--- src/rtl/mem_pkg.sv ---
// Shared definitions for the memory pipeline stages.
// Holds the default bus/tag widths and the FSM state encoding of the
// memory-access stage so the address-generation stage sees the same values.
package mem_pkg;

  localparam int MEM_ADDR_W = 16;
  localparam int MEM_DATA_W = 8;
  localparam int MEM_REG_W  = 5;

  typedef enum logic [1:0] {
    ST_IDLE = 2'd0,
    ST_BUS  = 2'd1,
    ST_HOLD = 2'd2
  } mem_state_e;

endpackage

--- src/rtl/bus_timeout_counter.sv ---
// Bus wait counter for the memory-access stage.
// Ports:
//   clk      - clock, rising edge
//   rst_n    - synchronous active-low reset
//   clear_i  - restart counting from zero (entry to a bus transaction)
//   enable_i - count one more wait cycle
//   tc_o     - terminal count: counter holds TIMEOUT-1 (never set when TIMEOUT == 0)
module bus_timeout_counter #(
  parameter int TIMEOUT = 16
) (
  input  logic clk,
  input  logic rst_n,
  input  logic clear_i,
  input  logic enable_i,
  output logic tc_o
);

  localparam int CNT_W = (TIMEOUT > 1) ? $clog2(TIMEOUT) : 1;
  localparam int LAST  = (TIMEOUT > 0) ? (TIMEOUT - 1) : 0;

  logic [CNT_W-1:0] cnt_q;
  logic [CNT_W-1:0] cnt_d;

  // Next count: clear has priority over increment.
  always_comb begin
    cnt_d = cnt_q;
    if (clear_i) begin
      cnt_d = {CNT_W{1'b0}};
    end else if (enable_i) begin
      cnt_d = cnt_q + CNT_W'(1);
    end else begin
      cnt_d = cnt_q;
    end
  end

  // Count register.
  always_ff @(posedge clk) begin
    if (!rst_n) begin
      cnt_q <= {CNT_W{1'b0}};
    end else begin
      cnt_q <= cnt_d;
    end
  end

  // A zero TIMEOUT disables the terminal count entirely.
  assign tc_o = (TIMEOUT != 0) && (cnt_q == CNT_W'(LAST));

endmodule

--- src/rtl/memory_access_stage.sv ---
// Memory-access pipeline stage: takes one load/store at a time from the
// address-generation stage, runs it on a simple req/ack bus and returns
// load results through a writeback handshake.
// Ports:
//   clk, rst_n                    - clock, synchronous active-low reset
//   in_addr/in_dest_reg/in_data   - operation fields, in_store selects store
//   in_valid/in_ready             - upstream handshake (in_ready combinational)
//   bus_req/bus_we/bus_addr/bus_wdata - registered bus request
//   bus_rdata/bus_ack             - bus completion (ignored outside BUS)
//   wb_dest_reg/wb_data/wb_valid/wb_ready - load writeback
//   bus_err                       - one-cycle pulse when a request times out
module memory_access_stage
  import mem_pkg::*;
#(
  parameter int ADDR_W  = MEM_ADDR_W,
  parameter int DATA_W  = MEM_DATA_W,
  parameter int REG_W   = MEM_REG_W,
  parameter int TIMEOUT = 16
) (
  input  logic              clk,
  input  logic              rst_n,
  input  logic [ADDR_W-1:0] in_addr,
  input  logic [REG_W-1:0]  in_dest_reg,
  input  logic [DATA_W-1:0] in_data,
  input  logic              in_store,
  input  logic              in_valid,
  output logic              in_ready,
  output logic              bus_req,
  output logic              bus_we,
  output logic [ADDR_W-1:0] bus_addr,
  output logic [DATA_W-1:0] bus_wdata,
  input  logic [DATA_W-1:0] bus_rdata,
  input  logic              bus_ack,
  output logic [REG_W-1:0]  wb_dest_reg,
  output logic [DATA_W-1:0] wb_data,
  output logic              wb_valid,
  input  logic              wb_ready,
  output logic              bus_err
);

  mem_state_e        state_q, state_d;
  logic [ADDR_W-1:0] addr_q, addr_d;
  logic [REG_W-1:0]  dest_q, dest_d;
  logic [DATA_W-1:0] wdata_q, wdata_d;
  logic              store_q, store_d;
  logic              bus_req_q, bus_req_d;
  logic              bus_we_q, bus_we_d;
  logic              bus_err_q, bus_err_d;
  logic              wb_valid_q, wb_valid_d;
  logic [DATA_W-1:0] wb_data_q, wb_data_d;
  logic [REG_W-1:0]  wb_dest_q, wb_dest_d;

  logic accept_s;
  logic cnt_clear_s;
  logic cnt_en_s;
  logic cnt_tc_s;

  // A held writeback retiring this edge frees the stage for a new operation.
  assign in_ready = rst_n && ((state_q == ST_IDLE) || ((state_q == ST_HOLD) && wb_ready));
  assign accept_s = in_valid && in_ready;

  bus_timeout_counter #(
    .TIMEOUT (TIMEOUT)
  ) u_wait_cnt (
    .clk      (clk),
    .rst_n    (rst_n),
    .clear_i  (cnt_clear_s),
    .enable_i (cnt_en_s),
    .tc_o     (cnt_tc_s)
  );

  // Next-state and output decode.
  always_comb begin
    state_d     = state_q;
    addr_d      = addr_q;
    dest_d      = dest_q;
    wdata_d     = wdata_q;
    store_d     = store_q;
    bus_req_d   = bus_req_q;
    bus_we_d    = bus_we_q;
    bus_err_d   = 1'b0;
    wb_valid_d  = wb_valid_q;
    wb_data_d   = wb_data_q;
    wb_dest_d   = wb_dest_q;
    cnt_clear_s = 1'b0;
    cnt_en_s    = 1'b0;

    case (state_q)
      ST_IDLE: begin
        wb_valid_d = 1'b0;
      end
      ST_BUS: begin
        // An ack in the terminal cycle wins over the timeout.
        if (bus_ack) begin
          bus_req_d = 1'b0;
          bus_we_d  = 1'b0;
          if (store_q) begin
            state_d = ST_IDLE;
          end else begin
            wb_valid_d = 1'b1;
            wb_data_d  = bus_rdata;
            wb_dest_d  = dest_q;
            state_d    = ST_HOLD;
          end
        end else if (cnt_tc_s) begin
          bus_req_d = 1'b0;
          bus_we_d  = 1'b0;
          bus_err_d = 1'b1;
          if (store_q) begin
            state_d = ST_IDLE;
          end else begin
            wb_valid_d = 1'b1;
            wb_data_d  = {DATA_W{1'b1}};
            wb_dest_d  = dest_q;
            state_d    = ST_HOLD;
          end
        end else begin
          cnt_en_s = 1'b1;
        end
      end
      ST_HOLD: begin
        if (wb_ready) begin
          wb_valid_d = 1'b0;
          state_d    = ST_IDLE;
        end else begin
          state_d = ST_HOLD;
        end
      end
      default: begin
        state_d    = ST_IDLE;
        bus_req_d  = 1'b0;
        bus_we_d   = 1'b0;
        wb_valid_d = 1'b0;
      end
    endcase

    // Acceptance is only possible from IDLE or a retiring HOLD, so it may
    // override whatever the state decode chose above.
    if (accept_s) begin
      addr_d      = in_addr;
      dest_d      = in_dest_reg;
      wdata_d     = in_data;
      store_d     = in_store;
      bus_req_d   = 1'b1;
      bus_we_d    = in_store;
      cnt_clear_s = 1'b1;
      state_d     = ST_BUS;
    end else begin
      cnt_clear_s = 1'b0;
    end
  end

  // State and output registers.
  always_ff @(posedge clk) begin
    if (!rst_n) begin
      state_q    <= ST_IDLE;
      addr_q     <= {ADDR_W{1'b0}};
      dest_q     <= {REG_W{1'b0}};
      wdata_q    <= {DATA_W{1'b0}};
      store_q    <= 1'b0;
      bus_req_q  <= 1'b0;
      bus_we_q   <= 1'b0;
      bus_err_q  <= 1'b0;
      wb_valid_q <= 1'b0;
      wb_data_q  <= {DATA_W{1'b0}};
      wb_dest_q  <= {REG_W{1'b0}};
    end else begin
      state_q    <= state_d;
      addr_q     <= addr_d;
      dest_q     <= dest_d;
      wdata_q    <= wdata_d;
      store_q    <= store_d;
      bus_req_q  <= bus_req_d;
      bus_we_q   <= bus_we_d;
      bus_err_q  <= bus_err_d;
      wb_valid_q <= wb_valid_d;
      wb_data_q  <= wb_data_d;
      wb_dest_q  <= wb_dest_d;
    end
  end

  assign bus_req     = bus_req_q;
  assign bus_we      = bus_we_q;
  assign bus_addr    = addr_q;
  assign bus_wdata   = wdata_q;
  assign bus_err     = bus_err_q;
  assign wb_valid    = wb_valid_q;
  assign wb_data     = wb_data_q;
  assign wb_dest_reg = wb_dest_q;

endmodule

--- config.mk ---
export PLATFORM = asap7
export DESIGN_NAME = memory_access_stage
export DESIGN_NICKNAME = d
export VERILOG_FILES = /design/src/rtl/mem_pkg.sv /design/src/rtl/bus_timeout_counter.sv /design/src/rtl/memory_access_stage.sv
export SDC_FILE = /design/constraint.sdc
export NUM_CORES = 1
export LEC_CHECK = 0
export ABC_AREA = 1
export BUFFER_PORTS_ARGS = -buffer_cell BUFx2_ASAP7_75t_R
export CORE_ASPECT_RATIO = 1.4
export CORE_MARGIN = 1.2
export CORE_UTILIZATION = 37
export CORNER = WC
export DETAILED_ROUTE_END_ITERATION = 8
export PLACE_DENSITY_LB_ADDON = 0.25
export SLEW_MARGIN = 25
export SYNTH_ARGS = -nofsm -noshare
export SYNTH_HDL_FRONTEND = slang
export SYNTH_SLANG_ARGS = --single-unit
--- constraint.sdc ---
# times in ps, capacitances in fF
create_clock -name clk -period 310 [get_ports clk]
set_clock_uncertainty 10 [all_clocks]
set_input_delay 31 -clock clk [delete_from_list [all_inputs] [get_ports clk]]
set_output_delay 31 -clock clk [all_outputs]
set_load 1 [all_outputs]
==> impl_metrics.py, run 1 <==
metrics = {
    "outcome": {
        "status": "complete, but fails checks",
        "violations": "negative setup slack",
    },
    "detailed_routing": {
        "vias_per_cell": 5.12,
        "dr.pass1.iters": 2,
        "drc": 0,
        "wl_m3_um": 367,
        "m2Wirelength_um": 267,
        "drtIter0Drc": 20,
        "vias": 2808,
        "wl_m4_um": 68,
        "wirelength_um": 752,
        "wl_per_cell_um": 1.37,
        "drtAntennaViolNets": 0,
    },
    "logic_synthesis": {
        "yosys_warnings": 1,
        "synth_xor_area_frac": 0.00924,
        "synth_top_area_cell": "DFFHQNx1",
        "yosysSeqAreaShare": 0.445,
        "syn_area_um2": 34.7,
        "synthCells": 263,
        "ys_types": 21,
        "synth_fa_ha_area_frac": 0,
        "synth.top_cell.area_share": 0.445,
        "synthSimpleGateAreaFrac": 0.0903,
        "synth-compound-area-share": 0.331,
        "synth-seq-cells": 53,
        "syn_area_per_cell_um2": 0.132,
        "synth_nets": 306,
        "synth_comb_area_leader": "compound AO/OA/AOI/OAI gates",
        "synth_area_leaders": "DFFHQNx1, AOI21x1, OAI21x1, INVx1, NAND2x1",
    },
    "worst_setup_path": {
        "reg2reg_from": "state_q[1]",
        "crit_path_end_kind": "output port",
        "critPathSlowestCell": "DFFHQNx1",
        "r2r-end": "bus_addr[0]",
        "critPathRequiredTime_ps": 269,
        "path_common_cell": "BUFx6f",
        "endpoint": "in_ready",
        "critPathKind": "reg2out",
        "startpoint": "state_q[1]",
        "cp_max_fo": 3,
        "max_stage_delay_ps": 98,
        "arrival_ps": 307,
        "ff2ff_path_depth": 7,
        "critPathLaunchType": "register",
        "worstPathCellList": "NOR2x1 > NOR2x2 > BUFx6f > BUFx6f",
        "r2r_slack_ps": -31,
    },
    "timing": {
        "tightest_slew_ps": 155,
        "finalHoldViolCount": 0,
        "post-route-period-util": 1.12,
        "min_period_ps": 348,
        "fin_ws_ps": -37.8,
        "rsz0062_at_grt": "true",
        "timing.slew.headroom": 0.515,
        "max_freq_ghz": 2.87,
        "setup_viol": 52,
        "drv_slew": 0,
    },
    "power": {
        "p_int_uw": 255,
        "p_sw_frac": 0.270,
        "p_sw_uw": 94.6,
        "seqPwrFrac": 0.502,
        "peakVddDrop_mv": 2.40,
        "p_per_area_mw_per_mm2": 6430,
        "comb_power_share": 0.237,
        "clkPwrFrac": 0.262,
        "cellLeakagePower_uw": 0.709,
    },
    "clock_network": {
        "htreeDepth": 2,
        "clk_root_buffer_cell": "BUFx4",
        "clockBufferDepth": 2,
        "cts_tree": "built",
        "numCtsBuffers": 5,
        "numClockSinks": 53,
        "insertion_delay_ps": 86,
        "path_clk_slew_ps": 46,
    },
    "floorplan": {
        "initial_core_util": 0.387,
        "die_w_um": 10.6,
        "placeableCoreArea_um2": 89.7,
        "top_level_ports": 85,
        "die_area_um2": 147,
        "rows": 41,
        "die_h_um": 13.9,
    },
    "cells_and_area": {
        "layout_commonest_cell": "BUFx2",
        "syn_to_final_growth_pct": 56.7,
        "num_antenna_cells": 0,
        "layout.cells.non_filler": 548,
        "fillers": 468,
        "most-common-layout-cells": "BUFx2, INVx1, DFFHQNx1",
        "fin_nets": 508,
        "drive_gt1_frac": 0.517,
        "largest_reg_flops": 16,
    },
    "global_routing": {
        "grt_pass1_wl_mm": 1.24,
        "grt_max_degree": 18,
        "grtUsageTotal": 0.0646,
        "grt_pass1_vias": 2917,
        "gr-total-overflow": 0,
    },
    "placement": {
        "hpwl_um": 537,
        "pre_cts_slack_ps": -25.3,
        "place.gp.congestion": 0.563,
        "dp_cells": 449,
        "io_buffers": 84,
    },
    "min_path": {
        "hold_start": "bus_rdata[7]",
        "holdCritPathClass": "in2reg",
    },
    "job": {
        "cap_violations": 0,
    },
}
-- worst max-delay path: cells and delay by family (launching register included) --
| kind | cells | cell delay [ps] |
|---|---|---|
| simple gates | 2 | 69 |
| buf+inv | 2 | 55 |
| flops | 1 | 98 |
-- how the worst min path moves through the flow --
stage	to	slack, ps	cells after the start
after CTS	wb_data[3]	3	5
after global routing	wb_data[2]	0.8	5
final	wb_data[7]	5	5
after floorplan	bus_addr[0]	30	2
after global placement	dest_q[4]	59	3
after detailed placement	bus_addr[12]	60	3
-- power groups by stage --
stage               Combinational [µW]  Sequential [µW]  Clock [µW]
floorplan                         37.2              182           0
global placement                  58.9              182           0
detailed placement                59.4              182           0
CTS                               76.5              176        93.4
global route                      87.7              176        98.5
finish                            82.9              176        91.6
-- cell families (layout without fill, tap and decap cells) --
kind of cell           Yosys count  in the layout
AO/OA/AOI/OAI                   99             99
buffers and inverters           77            280
flip-flops                      53             53
AND/OR/NAND/NOR                 32             32
XOR/XNOR                         2              2
-- cells in the mapped netlist --
cell       n
BUFx2      2
BUFx6f     6
AND2x2     1
BUFx3      3
NAND2x1   20
NAND2x2    3
AOI21x1   51
OAI22x1    1
XOR2x2     2
INVx2      1
NOR2x2     1
DFFHQNx1  53
NOR3x1     1
OA21x2    10
AOI211x1   1
BUFx4f     1
NOR2x1     5
OAI21x1   36
INVx1     63
BUFx5      1
AND5x1     1
-- layer usage --
metal | up-vias | global-route usage | share of wire
M1 | 1220 | - | -
M2 | 1419 | 0.125 | 0.36
M3 | 123 | 0.127 | 0.49
M4 | 46 | 0.0326 | 0.090
M5 | 0 | 0.0321 | 0.064
M6 | 0 | 0 | 0
M7 | - | 0 | 0
-- final cells by class --
type	instances	area (µm²)	share of cell area
well taps	82	2.39	0.0439
flip-flops and latches	53	15.5	0.284
clock buffers	7	0.831	0.0153
inverters	64	2.87	0.0528
clock inverters	1	0.102	0.00188
repair buffers	208	17.6	0.323
multi-input cells	133	15.2	0.279
-- per-stage QoR --
step	area, µm²	setup TNS (ps)	utilization	hold slack [ps]	total power (µW)
finish	54.4	-1090	0.607	4.65	350
global route	54.4	-1701	0.607	0.843	362
CTS	52.6	-1295	0.586	3.32	346
detailed placement	44.8	-666	0.499	60.1	242
global placement	44.8	-532	0.499	59.2	241
floorplan	34.8	-721	-	30.3	219
-- repair_timing --
| item | in CTS | in global routing |
|---|---|---|
| gates cloned | 2 | 2 |
| pin swaps | 27 | 9 |
| setup buffers | 14 | 6 |
| endpoints found under the setup margin | 53 | 53 |
| gates resized for setup | 15 | 37 |
| hold buffers | 70 | 0 |
| endpoints found under the hold margin | 41 | 0 |
(Power assumes the default switching activity.)
==> run 2: changes to the inputs <==
--- a/config.mk
+++ b/config.mk
@@ -13,7 +13,7 @@
 export CORNER = WC
 export DETAILED_ROUTE_END_ITERATION = 8
 export PLACE_DENSITY_LB_ADDON = 0.25
-export SLEW_MARGIN = 25
 export SYNTH_ARGS = -nofsm -noshare
 export SYNTH_HDL_FRONTEND = slang
 export SYNTH_SLANG_ARGS = --single-unit
+export TNS_END_PERCENT = 50
==> constraint.sdc (replaced) <==
# times in ps, capacitances in fF
create_clock -name clk -period 350 [get_ports clk]
set_clock_uncertainty 10 [all_clocks]
set_input_delay 35 -clock clk [delete_from_list [all_inputs] [get_ports clk]]
set_output_delay 35 -clock clk [all_outputs]
set_load 1 [all_outputs]
==> impl_metrics.py, run 2 (same netlist as run 1, synthesis figures left out) <==
metrics = {
    "outcome": {
        "status": "completed",
    },
    "global_routing": {
        "use_m3": 0.123,
        "busiest_layer": "M3",
        "gr-total-overflow": 0,
        "m2_usage": 0.111,
        "grtUsageTotal": 0.0598,
        "grt_use_m4": 0.0287,
        "grt_max_degree": 34,
        "grt_pass1_vias": 2709,
        "grt_pass1_wl_mm": 1.15,
    },
    "cells_and_area": {
        "final_core_utilization": 0.551,
        "fin_nets": 469,
        "num_antenna_cells": 0,
        "multi_input_area_um2": 15.1,
        "drive_gt1_frac": 0.464,
        "layout_commonest_cell": "BUFx2",
        "most-common-layout-cells": "BUFx2, INVx1, DFFHQNx1",
        "fillers": 486,
        "syn_to_final_growth_pct": 42.3,
        "largest_reg_flops": 16,
        "register_area_um2": 15.5,
    },
    "worst_setup_path": {
        "max_stage_delay_ps": 106,
        "crit_family": "flip-flops",
        "cp_max_fo": 25,
        "critPathSlowestCell": "DFFHQNx1",
        "ff2ff_path_depth": 6,
        "arrival_ps": 400,
        "critPathRequiredTime_ps": 405,
        "path_buf_inv": 1,
        "crit_path_end_kind": "register",
        "critPathLaunchType": "register",
        "critPathKind": "reg2reg",
        "worstPathCellList": "NAND2x2 > NOR2x2 > NAND2x2 > BUFx10 > OAI21x1 > AOI21x1",
        "path_common_cell": "NAND2x2",
        "path_depth": 6,
    },
    "job": {
        "cap_violations": 0,
    },
    "floorplan": {
        "rows": 41,
        "top_level_ports": 85,
        "placeableCoreArea_um2": 89.7,
        "die_w_um": 10.6,
        "die_area_um2": 147,
        "initial_core_util": 0.387,
        "die_h_um": 13.9,
    },
    "clock_network": {
        "numClockSinks": 53,
        "clockBufferDepth": 2,
        "path_clk_slew_ps": 42,
        "htreeDepth": 2,
        "numCtsBuffers": 5,
        "clk_root_buffer_cell": "BUFx4",
        "cts_tree": "built",
        "insertion_delay_ps": 85,
    },
    "timing": {
        "tightest_slew_ps": 154,
        "finalHoldViolCount": 0,
        "hold-worst-slack_ps": 3.97,
        "post-route-period-util": 0.987,
        "rsz0062_at_grt": "true",
        "drv_slew": 0,
        "max_freq_ghz": 2.90,
        "setup_viol": 0,
        "setup_tns_ps": 0,
        "min_period_ps": 345,
        "timing.slew.headroom": 0.517,
    },
    "detailed_routing": {
        "wirelength_um": 678,
        "wl_per_cell_um": 1.33,
        "drtIter0Drc": 21,
        "dr.pass1.iters": 3,
        "drtAntennaViolNets": 0,
        "drc": 0,
        "vias_per_cell": 5.07,
        "vias": 2581,
    },
    "power": {
        "total_power_uw": 296,
        "peakVddDrop_mv": 2.24,
        "cellLeakagePower_uw": 0.593,
        "p_per_area_mw_per_mm2": 5980,
    },
    "placement": {
        "io_buffers": 84,
        "hpwl_um": 510,
        "place.gp.congestion": 0.555,
    },
    "min_path": {
        "worstHoldPathCells": 4,
        "holdCritPathClass": "in2reg",
    },
}
[run 2: power breakdown]
| part | total, µW | leakage (µW) | switching, µW | internal, µW |
|---|---|---|---|---|
| combinational | 60.0 | 0.436 | 29.5 | 30.0 |
| sequential | 156 | 0.141 | 5.15 | 150 |
| clock | 80.1 | 0.0161 | 44.9 | 35.2 |
[run 2: cell type report]
type                    instances  share of cell area
clock buffers                   7              0.0168
clock inverters                 1             0.00206
inverters                      64              0.0569
multi-input cells             133               0.306
flip-flops and latches         53               0.313
well taps                      82              0.0484
repair buffers                169               0.257
[run 2: repair_timing]
item | CTS | global route
setup endpoints to repair | 1 | 33
hold buffers | 68 | 0
setup buffers | 0 | 1
gates resized for setup | 1 | 3
endpoints found under the hold margin | 40 | 0
pin swaps | 0 | 1
[run 2: metrics by stage]
| step | area, µm² | setup slack, ps | cells |
|---|---|---|---|
| floorplan | 34.8 | 9.59 | 263 |
| global placement | 43.2 | 7.18 | 432 |
| detailed placement | 43.2 | 1.95 | 432 |
| CTS | 49.2 | 1.79 | 508 |
| global route | 49.4 | -7.44 | 509 |
| finish | 49.4 | 4.58 | 509 |
[run 2: worst paths after layout]
| kind | startpoint | to | slack [ps] |
|---|---|---|---|
| setup / recovery | state_q[0] | bus_addr[15] | 5 |
| hold / removal | in_store | store_q | 4 |
| setup reg to reg | state_q[0] | bus_addr[15] | 5 |
| hold reg to reg | dest_q[1] | dest_q[1] | 67 |
[run 2: worst register-to-register path, delay by kind of cell (launching register included)]
family | cells | stage delay, ps
compound gates | 2 | 57
flops | 1 | 106
simple gates | 3 | 98
buf+inv | 1 | 55
[run 2: per-layer routing]
metal,wire [µm],up-vias
M7,0,-
M1,-,1142
M2,243,1287
M4,59,44
M6,0,0
M5,44,0
M3,330,108
==> run 3: changes to the inputs <==
--- a/config.mk
+++ b/config.mk
@@ -9,7 +9,7 @@
 export BUFFER_PORTS_ARGS = -buffer_cell BUFx2_ASAP7_75t_R
 export CORE_ASPECT_RATIO = 1.4
 export CORE_MARGIN = 1.2
-export CORE_UTILIZATION = 37
+export CORE_UTILIZATION = 45
 export CORNER = WC
 export DETAILED_ROUTE_END_ITERATION = 8
 export PLACE_DENSITY_LB_ADDON = 0.25
==> impl_metrics.py, run 3 (same netlist as run 1, synthesis figures left out) <==
metrics = {
    "outcome": {
        "status": "complete, but fails checks",
        "violations": "negative setup slack",
    },
    "power": {
        "peakVddDrop_mv": 1.80,
        "cellLeakagePower_uw": 0.616,
        "p_per_area_mw_per_mm2": 5520,
    },
    "timing": {
        "drv_slew": 0,
        "timing.slew.headroom": 0.512,
        "hold-worst-slack_ps": 1.74,
        "min_period_ps": 352,
        "fin_ws_ps": -2.14,
        "setup_viol": 2,
        "rsz0062_at_grt": "true",
        "max_freq_ghz": 2.84,
        "finalHoldViolCount": 0,
        "post-route-period-util": 1.01,
        "tightest_slew_ps": 156,
    },
    "floorplan": {
        "die_area_um2": 126,
        "die_w_um": 9.82,
        "top_level_ports": 85,
        "placeableCoreArea_um2": 73.4,
        "die_h_um": 12.8,
        "rows": 37,
        "initial_core_util": 0.473,
    },
    "clock_network": {
        "insertion_delay_ps": 86,
        "numClockSinks": 53,
        "clk_root_buffer_cell": "BUFx2",
        "numCtsBuffers": 5,
        "clockBufferDepth": 2,
        "cts_tree": "built",
        "path_clk_slew_ps": 71,
        "htreeDepth": 2,
    },
    "worst_setup_path": {
        "critPathRequiredTime_ps": 305,
        "critPathLaunchType": "register",
        "r2r_slack_ps": -1,
        "critPathKind": "reg2out",
        "crit_path_end_kind": "output port",
        "max_stage_delay_ps": 107,
        "critPathSlowestCell": "DFFHQNx1",
        "cp_max_fo": 4,
        "worstPathCellList": "NOR2x1 > NOR2x2 > BUFx2",
        "arrival_ps": 307,
    },
    "job": {
        "cap_violations": 0,
    },
    "detailed_routing": {
        "drtAntennaViolNets": 0,
        "wl_m4_um": 63,
        "vias": 2735,
        "vias_per_cell": 5.24,
        "wl_per_cell_um": 1.37,
        "m2Wirelength_um": 253,
        "drtIter0Drc": 45,
        "drc": 0,
        "dr.pass1.iters": 3,
        "wirelength_um": 715,
        "top_layer_used": "M5",
        "wl_m3_um": 349,
    },
    "global_routing": {
        "gr-total-overflow": 0,
        "grt_pass1_wl_mm": 1.17,
        "grt_max_degree": 34,
        "grtUsageTotal": 0.0695,
        "grt_pass1_vias": 2788,
    },
    "cells_and_area": {
        "fin_nets": 491,
        "num_antenna_cells": 0,
        "fin_area_um2": 50.8,
        "drive_gt1_frac": 0.493,
        "final_core_utilization": 0.692,
        "layout_commonest_cell": "BUFx2",
        "most-common-layout-cells": "BUFx2, INVx1, DFFHQNx1",
        "largest_reg_flops": 16,
        "syn_to_final_growth_pct": 46.2,
    },
    "placement": {
        "place.gp.congestion": 0.518,
        "io_buffers": 84,
        "hpwl_um": 492,
        "post_dp_cell_area_um2": 42.9,
    },
    "min_path": {
        "holdCritPathClass": "in2reg",
    },
}
run 3: changes by cell type in the layout (fill, tap and decap cells not counted), moves of 2 or more:
cell    delta
BUFx2     +19
BUFx4      -5
BUFx6f     +5
BUFx10     -3
BUFx3      +2
run 3: worst max-delay path, delay by kind of cell, from the launching register on:
family | cells | cell delay [ps]
flops | 1 | 107
simple gates | 2 | 75
buf+inv | 1 | 38
run 3: power breakdown:
part / internal (µW) / switching, µW
Combinational: 33.4 / 31.2
Sequential: 151 / 5.26
Clock: 14.6 / 44.4
Total: 199 / 80.8
run 3: per-layer routing:
layer	vias to the layer above	track usage
M1	1186	-
M2	1389	0.132
M3	118	0.141
M4	42	0.0331
M5	0	0.0347
M6	0	0
M7	-	0
run 3: path summary, 6_finish.rpt:
| check | from | end | depth (start not counted) |
|---|---|---|---|
| setup / recovery | state_q[1] | in_ready | 3 |
| hold / removal | bus_ack | wb_valid | 5 |
| setup reg to reg | state_q[1] | bus_we | 7 |
| hold reg to reg | dest_q[4] | dest_q[4] | 1 |
run 3: area by class of cell:
cell class / count / area (µm²)
Clock buffer: 5 / 0.365
Clock inverter: 2 / 0.190
Fill cell: 391 / 22.6
Inverter: 64 / 2.83
Multi-Input combinational cell: 134 / 15.3
Sequential cell: 53 / 15.5
Tap cell: 74 / 2.16
Timing Repair Buffer: 190 / 14.5
run 3: per-stage QoR:
step / total power [µW] / TNS [ps] / worst slack, ps / std cells
4_1_cts: 278 / -138 / -8.26 / 507
6_report: 280 / -3.54 / -2.14 / 522
3_5_place_dp: 211 / -10.6 / -2.27 / 420
2_1_floorplan: 194 / 0 / 9.59 / 263
5_1_grt: 289 / -94.6 / -15.4 / 522
3_3_place_gp: 211 / 0 / 4.87 / 420
run 3: repair_timing:
action	CTS	global route
setup buffers	4	11
hold buffers	76	0
pin swaps	0	6
endpoints found under the hold margin	42	0
gates resized for setup	2	8
cloned	0	4
setup endpoints to repair	36	36
